### src/rtl/rvx10_pkg.sv
// Shared RV32I/RVX10 encoding constants, descriptor types and loader state
// used by the instruction encoder, the decoder and the program loader.
package rvx10_pkg;

   localparam int unsigned XLEN  = 32;
   localparam int unsigned REG_W = 5;
   localparam int unsigned IMM_W = 21;
   localparam int unsigned OP_W  = 4;

   localparam logic [6:0] OPC_LOAD    = 7'b0000011;
   localparam logic [6:0] OPC_STORE   = 7'b0100011;
   localparam logic [6:0] OPC_OP      = 7'b0110011;
   localparam logic [6:0] OPC_BRANCH  = 7'b1100011;
   localparam logic [6:0] OPC_OP_IMM  = 7'b0010011;
   localparam logic [6:0] OPC_JAL     = 7'b1101111;
   localparam logic [6:0] OPC_CUSTOM0 = 7'b0001011;

   localparam logic [XLEN-1:0] NOP_WORD = 32'h0000_0013;

   typedef enum logic [2:0] {
      KIND_LW  = 3'd0,
      KIND_SW  = 3'd1,
      KIND_R   = 3'd2,
      KIND_BEQ = 3'd3,
      KIND_I   = 3'd4,
      KIND_JAL = 3'd5,
      KIND_RVX = 3'd6,
      KIND_ILL = 3'd7
   } instr_kind_e;

   // ALU control codes, identical to the decoder's ALU control field
   localparam logic [OP_W-1:0] ALU_ADD  = 4'b0000;
   localparam logic [OP_W-1:0] ALU_SUB  = 4'b0001;
   localparam logic [OP_W-1:0] ALU_AND  = 4'b0010;
   localparam logic [OP_W-1:0] ALU_OR   = 4'b0011;
   localparam logic [OP_W-1:0] ALU_SLT  = 4'b0101;
   localparam logic [OP_W-1:0] ALU_ANDN = 4'b0110;
   localparam logic [OP_W-1:0] ALU_ORN  = 4'b0111;
   localparam logic [OP_W-1:0] ALU_XNOR = 4'b1000;
   localparam logic [OP_W-1:0] ALU_MIN  = 4'b1001;
   localparam logic [OP_W-1:0] ALU_MAX  = 4'b1010;
   localparam logic [OP_W-1:0] ALU_MINU = 4'b1011;
   localparam logic [OP_W-1:0] ALU_MAXU = 4'b1100;
   localparam logic [OP_W-1:0] ALU_ROL  = 4'b1101;
   localparam logic [OP_W-1:0] ALU_ROR  = 4'b1110;
   localparam logic [OP_W-1:0] ALU_ABS  = 4'b1111;

   typedef enum logic [1:0] {
      ST_IDLE = 2'd0,
      ST_LOAD = 2'd1,
      ST_DONE = 2'd2
   } loader_state_e;

   typedef struct packed {
      instr_kind_e      kind;
      logic [OP_W-1:0]  op;
      logic [REG_W-1:0] rd;
      logic [REG_W-1:0] rs1;
      logic [REG_W-1:0] rs2;
      logic [IMM_W-1:0] imm;
   } instr_desc_t;

   // True when a 21-bit signed immediate fits a 12-bit signed field
   function automatic logic fits_imm12(input logic [IMM_W-1:0] imm);
      return (&imm[IMM_W-1:11]) || !(|imm[IMM_W-1:11]);
   endfunction

   // True when a 21-bit signed immediate fits a 13-bit signed field
   function automatic logic fits_imm13(input logic [IMM_W-1:0] imm);
      return (&imm[IMM_W-1:12]) || !(|imm[IMM_W-1:12]);
   endfunction

endpackage

### src/rtl/rvx10_encode.sv
// Stateless encoder: one decoded descriptor to a 32-bit RV32I/RVX10 word,
// with a flag for descriptors that have no legal encoding (word is then nop).
module rvx10_encode
   import rvx10_pkg::*;
(
   input  instr_desc_t     desc,
   output logic [XLEN-1:0] word,
   output logic            illegal
);

   logic [2:0] alu_f3;
   logic [6:0] alu_f7;
   logic       alu_ok;
   logic [2:0] rvx_f3;
   logic [1:0] rvx_f7;
   logic       rvx_ok;
   logic [4:0] rvx_rs2;
   logic       imm12_ok;
   logic       beq_ok;

   // Base ALU op to funct3/funct7
   always_comb begin
      alu_f3 = 3'b000;
      alu_f7 = 7'b0000000;
      alu_ok = 1'b1;
      case (desc.op)
         ALU_ADD: alu_f3 = 3'b000;
         ALU_SUB: begin
            alu_f3 = 3'b000;
            alu_f7 = 7'b0100000;
         end
         ALU_SLT: alu_f3 = 3'b010;
         ALU_OR:  alu_f3 = 3'b110;
         ALU_AND: alu_f3 = 3'b111;
         default: alu_ok = 1'b0;
      endcase
   end

   // RVX10 op to the two funct7 selector bits and funct3
   always_comb begin
      rvx_f3 = 3'b000;
      rvx_f7 = 2'b00;
      rvx_ok = 1'b1;
      case (desc.op)
         ALU_ANDN: begin rvx_f7 = 2'b00; rvx_f3 = 3'b000; end
         ALU_ORN:  begin rvx_f7 = 2'b00; rvx_f3 = 3'b001; end
         ALU_XNOR: begin rvx_f7 = 2'b00; rvx_f3 = 3'b010; end
         ALU_MIN:  begin rvx_f7 = 2'b01; rvx_f3 = 3'b000; end
         ALU_MAX:  begin rvx_f7 = 2'b01; rvx_f3 = 3'b001; end
         ALU_MINU: begin rvx_f7 = 2'b01; rvx_f3 = 3'b010; end
         ALU_MAXU: begin rvx_f7 = 2'b01; rvx_f3 = 3'b011; end
         ALU_ROL:  begin rvx_f7 = 2'b10; rvx_f3 = 3'b000; end
         ALU_ROR:  begin rvx_f7 = 2'b10; rvx_f3 = 3'b001; end
         ALU_ABS:  begin rvx_f7 = 2'b11; rvx_f3 = 3'b000; end
         default:  rvx_ok = 1'b0;
      endcase
   end

   // abs is unary, so its rs2 field is always zero
   assign rvx_rs2  = (desc.op == ALU_ABS) ? 5'd0 : desc.rs2;
   assign imm12_ok = fits_imm12(desc.imm);
   assign beq_ok   = fits_imm13(desc.imm) && !desc.imm[0];

   always_comb begin
      word    = NOP_WORD;
      illegal = 1'b0;
      case (desc.kind)
         KIND_LW: begin
            if (imm12_ok)
               word = {desc.imm[11:0], desc.rs1, 3'b010, desc.rd, OPC_LOAD};
            else
               illegal = 1'b1;
         end
         KIND_SW: begin
            if (imm12_ok)
               word = {desc.imm[11:5], desc.rs2, desc.rs1, 3'b010,
                       desc.imm[4:0], OPC_STORE};
            else
               illegal = 1'b1;
         end
         KIND_R: begin
            if (alu_ok)
               word = {alu_f7, desc.rs2, desc.rs1, alu_f3, desc.rd, OPC_OP};
            else
               illegal = 1'b1;
         end
         KIND_BEQ: begin
            if (beq_ok)
               word = {desc.imm[12], desc.imm[10:5], desc.rs2, desc.rs1, 3'b000,
                       desc.imm[4:1], desc.imm[11], OPC_BRANCH};
            else
               illegal = 1'b1;
         end
         KIND_I: begin
            if (alu_ok && (desc.op != ALU_SUB) && imm12_ok)
               word = {desc.imm[11:0], desc.rs1, alu_f3, desc.rd, OPC_OP_IMM};
            else
               illegal = 1'b1;
         end
         KIND_JAL: begin
            if (!desc.imm[0])
               word = {desc.imm[20], desc.imm[10:1], desc.imm[11], desc.imm[19:12],
                       desc.rd, OPC_JAL};
            else
               illegal = 1'b1;
         end
         KIND_RVX: begin
            if (rvx_ok)
               word = {5'b00000, rvx_f7, rvx_rs2, desc.rs1, rvx_f3, desc.rd, OPC_CUSTOM0};
            else
               illegal = 1'b1;
         end
         default: illegal = 1'b1;
      endcase
   end

endmodule

### src/rtl/instr_loader.sv
// Program loader: accepts decoded descriptors, encodes them and writes the
// words to consecutive instruction-memory addresses starting at BASE_ADDR.
module instr_loader
   import rvx10_pkg::*;
#(
   parameter int unsigned ADDR_W    = 6,
   parameter int unsigned BASE_ADDR = 0
) (
   input  logic              clk,
   input  logic              reset,
   input  logic              start,
   input  logic              in_valid,
   output logic              in_ready,
   input  logic [2:0]        in_kind,
   input  logic [3:0]        in_op,
   input  logic [4:0]        in_rd,
   input  logic [4:0]        in_rs1,
   input  logic [4:0]        in_rs2,
   input  logic [20:0]       in_imm,
   input  logic              in_last,
   output logic              we,
   output logic [ADDR_W-1:0] waddr,
   output logic [31:0]       wdata,
   output logic              busy,
   output logic              done,
   output logic              err,
   output logic [ADDR_W:0]   count
);

   localparam int unsigned DEPTH = 2 ** ADDR_W;
   localparam logic [ADDR_W-1:0] TOP_ADDR  = ADDR_W'(DEPTH - 1);
   localparam logic [ADDR_W-1:0] BASE_PTR  = ADDR_W'(BASE_ADDR);

   loader_state_e     state;
   logic [ADDR_W-1:0] ptr;
   instr_desc_t       desc;
   logic [31:0]       enc_word;
   logic              enc_illegal;
   logic              accept;
   logic              at_top;
   logic              overflow;
   logic              finish;

   assign desc = '{kind: instr_kind_e'(in_kind), op: in_op, rd: in_rd,
                   rs1: in_rs1, rs2: in_rs2, imm: in_imm};

   rvx10_encode u_encode (
      .desc    (desc),
      .word    (enc_word),
      .illegal (enc_illegal)
   );

   // The top word ends the session unless it was the last one anyway
   always_comb begin
      accept   = in_valid && (state == ST_LOAD);
      at_top   = (ptr == TOP_ADDR);
      overflow = accept && at_top && !in_last;
      finish   = accept && (in_last || at_top);
   end

   always_ff @(posedge clk or negedge reset) begin
      if (!reset) begin
         state    <= ST_IDLE;
         ptr      <= '0;
         in_ready <= 1'b0;
         we       <= 1'b0;
         waddr    <= '0;
         wdata    <= '0;
         busy     <= 1'b0;
         done     <= 1'b0;
         err      <= 1'b0;
         count    <= '0;
      end else begin
         we <= accept;
         if (accept) begin
            waddr <= ptr;
            wdata <= enc_word;
            ptr   <= ADDR_W'(ptr + 1'b1);
            count <= (ADDR_W + 1)'(count + 1'b1);
            if (enc_illegal || overflow)
               err <= 1'b1;
         end
         case (state)
            ST_IDLE, ST_DONE: begin
               if (start) begin
                  state    <= ST_LOAD;
                  ptr      <= BASE_PTR;
                  count    <= '0;
                  err      <= 1'b0;
                  in_ready <= 1'b1;
                  busy     <= 1'b1;
                  done     <= 1'b0;
               end
            end
            ST_LOAD: begin
               if (finish) begin
                  state    <= ST_DONE;
                  in_ready <= 1'b0;
                  busy     <= 1'b0;
                  done     <= 1'b1;
               end
            end
            default: begin
               state    <= ST_IDLE;
               in_ready <= 1'b0;
               busy     <= 1'b0;
               done     <= 1'b0;
            end
         endcase
      end
   end

endmodule

### config.mk
export PLATFORM = asap7
export DESIGN_NAME = instr_loader
export DESIGN_NICKNAME = d
export VERILOG_FILES = /design/src/rtl/rvx10_pkg.sv /design/src/rtl/rvx10_encode.sv /design/src/rtl/instr_loader.sv
export SDC_FILE = /design/constraint.sdc
export NUM_CORES = 1
export LEC_CHECK = 0
export ABC_CLOCK_PERIOD_IN_PS = 240
export BUFFER_PORTS_ARGS = -buffer_cell BUFx2_ASAP7_75t_R
export CORE_UTILIZATION = 49
export CORNER = TC
export DETAILED_ROUTE_END_ITERATION = 8
export GPL_ROUTABILITY_DRIVEN = 0
export PLACE_DENSITY = 0.89
export SYNTH_ARGS = -nofsm -noshare
export SYNTH_HDL_FRONTEND = slang
export SYNTH_HIERARCHICAL = 1
export SYNTH_MINIMUM_KEEP_SIZE = 0
export SYNTH_SLANG_ARGS = --single-unit
### constraint.sdc
# times in ps, capacitances in fF
create_clock -name clk -period 240 [get_ports clk]
set_input_delay 12 -clock clk [delete_from_list [all_inputs] [get_ports clk]]
set_output_delay 12 -clock clk [all_outputs]
set_load 1 [all_outputs]
---- Yosys cells after proc, flatten, opt, wreduce, memory -nomap -nowiden ----
Cells that the tools add are included.
cells by class
  magnitude comparators ................... 0
  equality and inequality tests ........... 26
  shift operators ......................... 0
  bitwise operators ....................... 0
  muxes and demuxes ....................... 41
  reductions and logical operators ........ 31
  multipliers ............................. 0
  divide/modulo/power cells ............... 0
  add/subtract/negate cells ............... 2
operator list
  cell                 number
  $pmux 32 s7          1
  $mux 32              5
  $eq 4x4->1 const B   8
  $mux 31              1
  $mux 27              1
  $mux 6               4
  $mux 7               3
  $reduce_or 10->1     2
  $mux 1               16
  $eq 4x3->1 const B   3
  $pmux 2 s3           2
  $reduce_and 10->1    1
  $eq 3x3->1 const B   3
  $pmux 3 s3           1
  $reduce_and 9->1     1
  $reduce_or 9->1      1
  $eq 4x2->1 const B   2
  $reduce_or 2->1      4
  $add 7x1->7 const B  1
  $logic_and 1x1->1    7
  $add 6x1->6 const B  1
  $eq 3x2->1 const B   2
  $eq 6x6->1 const B   1
  $pmux 1 s6           1
  19 further kinds     28
word-level totals
  word-level logic and storage cells ...... 109
  memories kept ........................... 0
  flip-flop bits (word level) ............. 57
  output and inout port bits .............. 50
  latch bits .............................. 0
  memory bits (writable) .................. 0
  memory bits (read-only) ................. 0
  bits of input ports ..................... 48

---- Logic depth before layout (Yosys ltp) ----
Gate-level depths: netlist of the first run.
  word-level depth ........................ 12
  gate-level depth with buffers ........... 9
  mapped depth without buffers ............ 9

---- By module ----
The synthesis of the first run kept the hierarchy.
by module, submodules not included
  module        instances  cells an instance  seq. area each (um^2)  area an instance (um^2)
  instr_loader  1          246                20.849                 36.450
  rvx10_encode  1          117                0.000                  12.072

---- Least setup slack after synthesis of the first run ----
Ideal clock, no wire load.
  path type ............................... input to register
  from .................................... in in_imm[16]
  to ...................................... reg wdata[20]
  arrival time ............................ 237.7 ps
  path buffers ............................ 0
  setup slack ............................. -16.8 ps
  data required time ...................... 220.8 ps
  cell stages on the path ................. 8
  library setup time ...................... 19.2 ps
  cells stage by stage .................... AND4x1 AND5x1 OA211x2 AO21x2 OR2x6 AO222x2 AND2x2 AO21x1
between the ends
  word-level cells in the longest chain between the ends .. 6
  elaborated cells between the ends (all ways) .. 15
  classes of those cells .................. mux: 5; reduce/logical: 10
ends and longest elaborated chain
  item                                                        line                                    source
  start: declaration                                          instr_loader.sv:19                      input logic [20:0] in_imm,
  $reduce_or 10->1 / $reduce_or 9->1 (equally long branches)  rvx10_pkg.sv:65, rvx10_pkg.sv:70
  $logic_not 1->1, on equally long branches                   rvx10_pkg.sv:65, rvx10_pkg.sv:70
  $logic_or 1x1->1, on equally long branches                  rvx10_pkg.sv:65, rvx10_pkg.sv:70
  $logic_and 1x1->1, on equally long branches                 rvx10_encode.sv:95, rvx10_encode.sv:62
  $mux 32, on equally long branches                           rvx10_encode.sv:95, rvx10_encode.sv:88
  $pmux 32 s7 (*)                                             rvx10_encode.sv:67                      case (desc.kind)
  via enc_word[20]                                            instr_loader.sv:37                      logic [31:0] enc_word;
  end signal: assignment                                      instr_loader.sv:77                      wdata <= enc_word;
  end: declaration                                            instr_loader.sv:23                      output logic [31:0] wdata,
The timed path passes the listed nets; every way through them passes the cells marked *.
A chain may end at the register's enable or synchronous reset.

---- Final worst setup path of the first run ----
  from .................................... reg count[1]
  to ...................................... reg count[5]
between the ends
  word-level cells in the longest chain between the ends .. 4
ends and longest elaborated chain
  item                      line                source
  start: declaration        instr_loader.sv:27  output logic [ADDR_W:0] count
  start signal: assignment  instr_loader.sv:79  count <= (ADDR_W + 1)'(count + 1'b1);
  $add 7x1->7 (*)           instr_loader.sv:79
  $mux 7 (*)                instr_loader.sv:75  if (accept) begin
  $mux 7                    instr_loader.sv:85  if (start) begin
  $mux 7 (*)                instr_loader.sv:83  case (state)
Mark *: on every way between the ends. The rest lies on a longest branch, timed or not.

==> summary.txt, run 1 <==
Initial core utilization = 50.52%
Worst Hold Class = in2reg
PwrDens = 14380 nW/um^2
Clock Latency Late Sink = 59 ps
Wirelength per Cell = 1.701 um
Final worst slack = 2.023 ps
H-tree level count = 2
Full die area = 142.8 um^2
Clock transition at path regs = 50 ps
Post-synthesis cell count = 363
R2r setup slk = 2 ps
GR Overflow Total = 0
Clock Power Share = 13.8%
Residual DRC = 0
F_max = 4202 MHz
Yosys reg bits = 55
Antenna diodes = 0
GR Util All Layers = 9.702%
Max-Cap Viols = 0
Number of global-route vias before repair = 3972
Largest net degree at the start of global routing = 41
Fin nets = 630
Hold Slack = 3.067 ps
Share of layout cells above drive strength 1 = 50.77%
Initial detailed-routing violation count = 88
Cell area after synthesis = 48.52 um^2
Top Ports = 98
Via Count = 4166
Vias per cell = 6.360
CTS Sinks = 55
Cell leakage power = 54.43 nW
Sw Ratio = 36.17%
Clock Path Buffers = 2
FP Rows = 36
Core area = 96.05 um^2
DRT antenna net count = 0
Die width = 11.95 um
Final period util = 99.16%
Largest stage delay, worst path = 76 ps
Required @ worst endpoint = 303 ps
CTS Buf Count = 5
Part of the Yosys area used for sequential elements = 42.97%
Syn avg cell area = 0.1337 um^2
CP Launch Type = flip-flop
Relative slew slack = 70.09%
Gate power share = 49.0%
CTS tree = done
I/O Buffers = 97
Post-layout min period = 238.0 ps
Crit. End Element = flip-flop
First-pass iteration count of the detailed router = 4
Final Hold Violating Endpoints = 0
Distinct cells, synth = 41
Yosys top cell by area = DFFASRHQNx1
Placement Setup Slack = -47.01 ps
CP max-delay cell = DFFASRHQNx1
Worst Skew = 5.880 ps
Power, Total = 0.0009474 W
Main area contributors after synthesis = DFFASRHQNx1 43%, AO21x1 7.6%, AND2x2 7.0%
Status = finished clean
Worst setup path category = reg2reg
Slew Viols, Final = 0
Sequential share of power = 37.1%
First-pass GRT wire length = 1801 um
Fill count = 491
Final setup vio count = 0
Die Y = 11.95 um
Synth top area share = 42.97%
Peak VDD IR = 0.007679 V
Crit path cell chain = OR3x1, OR5x1, BUFx3, OA211x2
Fin cells = 655
Slew @ Worst Pin = 95.72 ps
CP Max Fanout = 4
Placed Cells = 612
Switching power = 0.0003427 W
Final HPWL DP = 864.8 um
P_int = 0.0006046 W
Clock root buffer master = BUFx2
Area growth from synthesis to layout = 35.79%
Drt total wl = 1114 um
RSZ-0062 raised after global routing = false
Resized Gates After CTS = 0
Yosys warning count = 33
Crit path DAT = 301 ps
flip-flops by register name (all words and copies together), names as in the netlist:
| signal | count |
|---|---|
| wdata | 32 |
| count | 7 |
| ptr | 6 |
| waddr | 6 |
| done | 1 |
| err | 1 |
| state | 1 |
| we | 1 |
power groups by stage:
stage	logic (W)	registers (W)	clock network (W)
3_3_place_gp	0.000448	0.000359	0
4_1_cts	0.000463	0.000353	0.000132
3_5_place_dp	0.000453	0.000362	0
6_report	0.000465	0.000352	0.000131
5_1_grt	0.000490	0.000356	0.000139
2_1_floorplan	0.000302	0.000360	0
cell usage in the layout (no fill, tap or decap), drive strengths merged:
master	netlist	routed
BUF	22	185
OA211	7	7
INV	64	66
AO22	15	15
DFFASRHQN	55	55
AND5	1	1
OA31	1	1
OA21	15	15
TIEHI	2	57
AND3	14	14
AO32	5	5
AOI21	3	3
NOR3	2	2
XNOR2	3	3
XOR2	2	2
AO222	1	1
OAI21	8	8
NAND2	14	14
AND4	6	6
AND2	39	39
OR3	7	7
OR2	9	9
OR5	4	4
OR4	9	9
AO221	4	4
AO21	44	44
NOR2	7	7
what timing repair did:
item                                    in CTS  in global routing
endpoints found under the setup margin       0                  2
hold buffers                                30                  4
setup buffers                                0                  1
endpoints found under the hold margin       84                  4
synth_stat cells, drive strengths merged:
library cell  count
AND3             14
AO32              5
TIEHI             2
AO222             1
AND5              1
AND4              6
OAI21             8
OR5               4
AO22             15
OA21             15
BUF              22
XOR2              2
AO21             44
AO221             4
OA31              1
OR3               7
NAND2            14
XNOR2             3
INV              64
OA211             7
DFFASRHQN        55
NOR2              7
AND2             39
OR4               9
AOI21             3
NOR3              2
OR2               9
final timing paths:
check / to / depth (start not counted) / startpoint
worst min-delay path: wdata[30]$_DFFE_PN0P_ / 4 / in_imm[10]
worst min register to register: err$_DFF_PN0_ / 1 / err$_DFF_PN0_
worst max register to register: count[5]$_DFF_PN0_ / 4 / count[1]$_DFF_PN0_
max in group asynchronous: wdata[0]$_DFFE_PN0P_ / 6 / reset
min in group asynchronous: count[2]$_DFF_PN0_ / 5 / reset
worst max-delay path: count[5]$_DFF_PN0_ / 4 / count[1]$_DFF_PN0_
cell type report:
type,count,area (um^2),area share (%)
tie cells,57,2.493,3.784
well taps,72,2.100,3.187
clock buffers,6,0.5686,0.8630
inverters,64,2.887,4.382
flip-flops and latches,55,20.85,31.64
multi-input cells,220,22.83,34.65
clock inverters,2,0.1750,0.2655
repair buffers,179,13.98,21.22
cells by family after synthesis:
group,Yosys count,share of synthesized area (%)
other cells,2,0.1803
buf+inv,86,10.16
simple gates,112,21.84
flops,55,42.97
compound gates,103,23.20
xor+xnor,5,1.653
worst max-delay path: cells and delay by family (launching register included):
kind	cells	cell delay [ps]
compound gates	1	32
simple gates	2	101
flops	1	76
buf+inv	1	31
routing by layer:
metal | up-vias | wire length (um) | track usage (%)
M7 | - | 0 | 0
M6 | 0 | 0 | 0
M5 | 0 | 47 | 2.799
M4 | 53 | 134 | 3.336
M3 | 327 | 569 | 20.90
M2 | 2190 | 362 | 20.29
M1 | 1596 | - | -
stage by stage:
| step | cell area (um^2) | setup TNS, ps | util [%] |
|---|---|---|---|
| finish | 65.89 | 0 | 68.59 |
| global route | 65.89 | 0 | 68.59 |
| CTS | 65.51 | 0 | 68.20 |
| detailed placement | 62.58 | -1024 | 65.15 |
| global placement | 62.58 | -883.3 | 65.15 |
| floorplan | 51.18 | -121.0 | - |
(Power assumes the default switching activity.)
==> inputs of run 2 (changes only) <==
--- a/config.mk
+++ b/config.mk
@@ -11,9 +11,7 @@
 export CORNER = TC
 export DETAILED_ROUTE_END_ITERATION = 8
 export GPL_ROUTABILITY_DRIVEN = 0
-export PLACE_DENSITY = 0.89
+export PLACE_DENSITY = 0.9
 export SYNTH_ARGS = -nofsm -noshare
 export SYNTH_HDL_FRONTEND = slang
-export SYNTH_HIERARCHICAL = 1
-export SYNTH_MINIMUM_KEEP_SIZE = 0
 export SYNTH_SLANG_ARGS = --single-unit
==> summary.txt, run 2 <==
Status = finished, violations left
Violated checks = negative setup slack
Distinct cells, synth = 39
First-pass iteration count of the detailed router = 6
RSZ-0062 raised after global routing = true
Crit. End Element = flip-flop
Vias per cell = 6.507
Antenna diodes = 0
Wirelength per Cell = 1.937 um
Max-Cap Viols = 0
Area growth from synthesis to layout = 53.10%
RR Startpoint = done$_DFFE_PN0P_
Most common cell in the netlist = INVx1
Initial core utilization = 50.76%
Required @ worst endpoint = 284 ps
GR Overflow Total = 0
R2r setup slk = -28 ps
Slew @ Worst Pin = 110.5 ps
Setup tns final = -767.5 ps
Yosys warning count = 1
Core area = 91.85 um^2
Worst setup path category = reg2reg
Fin nets = 664
Largest regs = wdata (31), count (7)
Clock Path Buffers = 2
FP Rows = 35
Worst path bufs/invs = 1
Crit-path leading delay family = simple AND/OR/NAND/NOR gates
Hold Slack = 1.764 ps
Syn avg cell area = 0.1348 um^2
Via Count = 4470
Final HPWL DP = 838.9 um
Initial detailed-routing violation count = 104
Multi-input gate area = 22.25 um^2
Most frequent cells in the layout = 177 x BUFx2, 68 x INVx1, 54 x DFFASRHQNx1, 54 x TIEHIx1, 37 x BUFx3
CTS Sinks = 54
Yosys top cell by area = DFFASRHQNx1
Commonest cells in the netlist = 69 x INVx1, 54 x DFFASRHQNx1, 28 x NAND2x1
Post-layout min period = 268.5 ps
Die Y = 11.75 um
Largest stage delay, worst path = 72 ps
Crit path DAT = 313 ps
Yosys reg bits = 54
Full die area = 138.2 um^2
Crit path cell chain = INVx2, OR3x1, OR4x1, OR3x1, XOR2x2, AND2x2
Design area = 71.38 um^2
Drt total wl = 1331 um
Max reg flops = 31
CTS Buf Count = 5
Synth Flop Type = DFFASRHQNx1
Final setup vio count = 51
Clock transition at path regs = 48 ps
Reg area = 20.47 um^2
GR Util All Layers = 11.33%
Final Hold Violating Endpoints = 0
Xor/xnor share of the synthesized area = 1.751%
CP Max Fanout = 4
Worst Skew = 6.022 ps
Die width = 11.75 um
Final worst slack = -28.50 ps
Fill count = 386
Slew Viols, Final = 0
Worst Hold Class = in2reg
Adder-cell share of the synthesized area = 0%
F_max = 3724 MHz
CTS tree = done
Clock root buffer master = BUFx2
Relative slew slack = 65.48%
Synth top area share = 43.90%
PwrDens = 17510 nW/um^2
I/O Buffers = 97
Compound-Gate Fraction of Synth Area = 23.86%
Async S/R FF share, synth = 100.0%
Top Ports = 98
CP startpoint = done$_DFFE_PN0P_
Post-synthesis cell count = 346
Cell leakage power = 60.50 nW
Critical Path Most Common Cell = OR3x1
CP max-delay cell = DFFASRHQNx1
Part of the Yosys area used for sequential elements = 43.90%
Cell area after synthesis = 46.63 um^2
First-pass GRT wire length = 2037 um
CP Launch Type = flip-flop
Share of layout cells above drive strength 1 = 49.76%
Clock Latency Late Sink = 59 ps
H-tree level count = 2
Top reg by flops = wdata
Peak VDD IR = 0.006823 V
Residual DRC = 0
Fraction of the mapped netlist area in simple logic gates = 20.17%
Largest family of logic cells by synthesized area = compound AO/OA/AOI/OAI gates
Final period util = 111.9%
Hold path start = in_valid
Largest net degree at the start of global routing = 53
Placed instance area = 60.55 um^2
DRT antenna net count = 0
Most common cell after layout, fill and taps aside = BUFx2
Main area contributors after synthesis = DFFASRHQNx1 44%, INVx1 6.5%, NAND2x1 5.3%
Number of global-route vias before repair = 4262
## run 2: power by group
part | total, W | leakage (nW) | switching (W) | internal (W)
sequential | 0.000426 | 8.88 | 0.0000570 | 0.000369
combinational | 0.000686 | 50.7 | 0.000300 | 0.000386
clock | 0.000138 | 0.946 | 0.0000862 | 0.0000522
## run 2: logic make-up (layout without fill, tap and decap cells)
group | count (synthesis) | in the layout
buffers and inverters | 91 | 309
AOI/OAI and AO/OA | 93 | 93
DFF | 54 | 54
xor gates and xnor gates | 5 | 5
other | 1 | 54
and+or+nand+nor | 102 | 102
## run 2: path summary, 6_finish.rpt
kind	cells past startpoint	endpoint
worst max-delay path	6	ptr[5]$_DFF_PN0_
worst min-delay path	5	busy$_DFFE_PN0P_
worst max register to register	6	ptr[5]$_DFF_PN0_
worst min register to register	1	wdata[1]$_DFFE_PN0P_
max in group asynchronous	6	count[1]$_DFF_PN0_
min in group asynchronous	5	count[6]$_DFF_PN0_
## run 2: through the flow
step	util, %	setup slack, ps	total power, W	std cells
floorplan	-	-42.65	0.0007709	399
global placement	65.92	-31.35	0.0009518	590
detailed placement	65.92	-36.20	0.0009619	590
CTS	76.32	-27.57	0.001205	682
global route	77.71	-34.27	0.001292	687
finish	77.71	-28.50	0.001250	687
## run 2: worst min-delay path, delay by kind of cell
kind / cells / cell delay, ps
buffers and inverters: 2 / 32
and+or+nand+nor: 2 / 23
AOI/OAI and AO/OA: 1 / 17
## run 2: repair_timing
item                       4_1_cts  5_1_grt
hold buffers                    73        2
pin swaps                       19        7
cloned                           5        0
gates resized for setup         51       20
hold endpoints to repair        84        2
setup buffers                    6        6
setup endpoints to repair       48       53
## run 2: area by class of cell
class,count,area share [%]
Multi-Input combinational cell,200,31.17
Clock inverter,1,0.1430
Inverter,70,4.453
Tie cell,54,3.309
Clock buffer,7,1.001
Tap cell,70,2.859
Sequential cell,54,28.68
Timing Repair Buffer,231,28.39
## run 2: layer usage
metal / wire [um] / GRT usage [%] / up-vias / share of wire (%)
M1: - / - / 1654 / -
M2: 388 / 22.82 / 2361 / 29
M3: 706 / 25.36 / 387 / 53
M4: 164 / 3.215 / 68 / 12
M5: 70 / 3.601 / 0 / 5.3
M6: 0 / 0 / 0 / 0
M7: 0 / 0 / - / 0
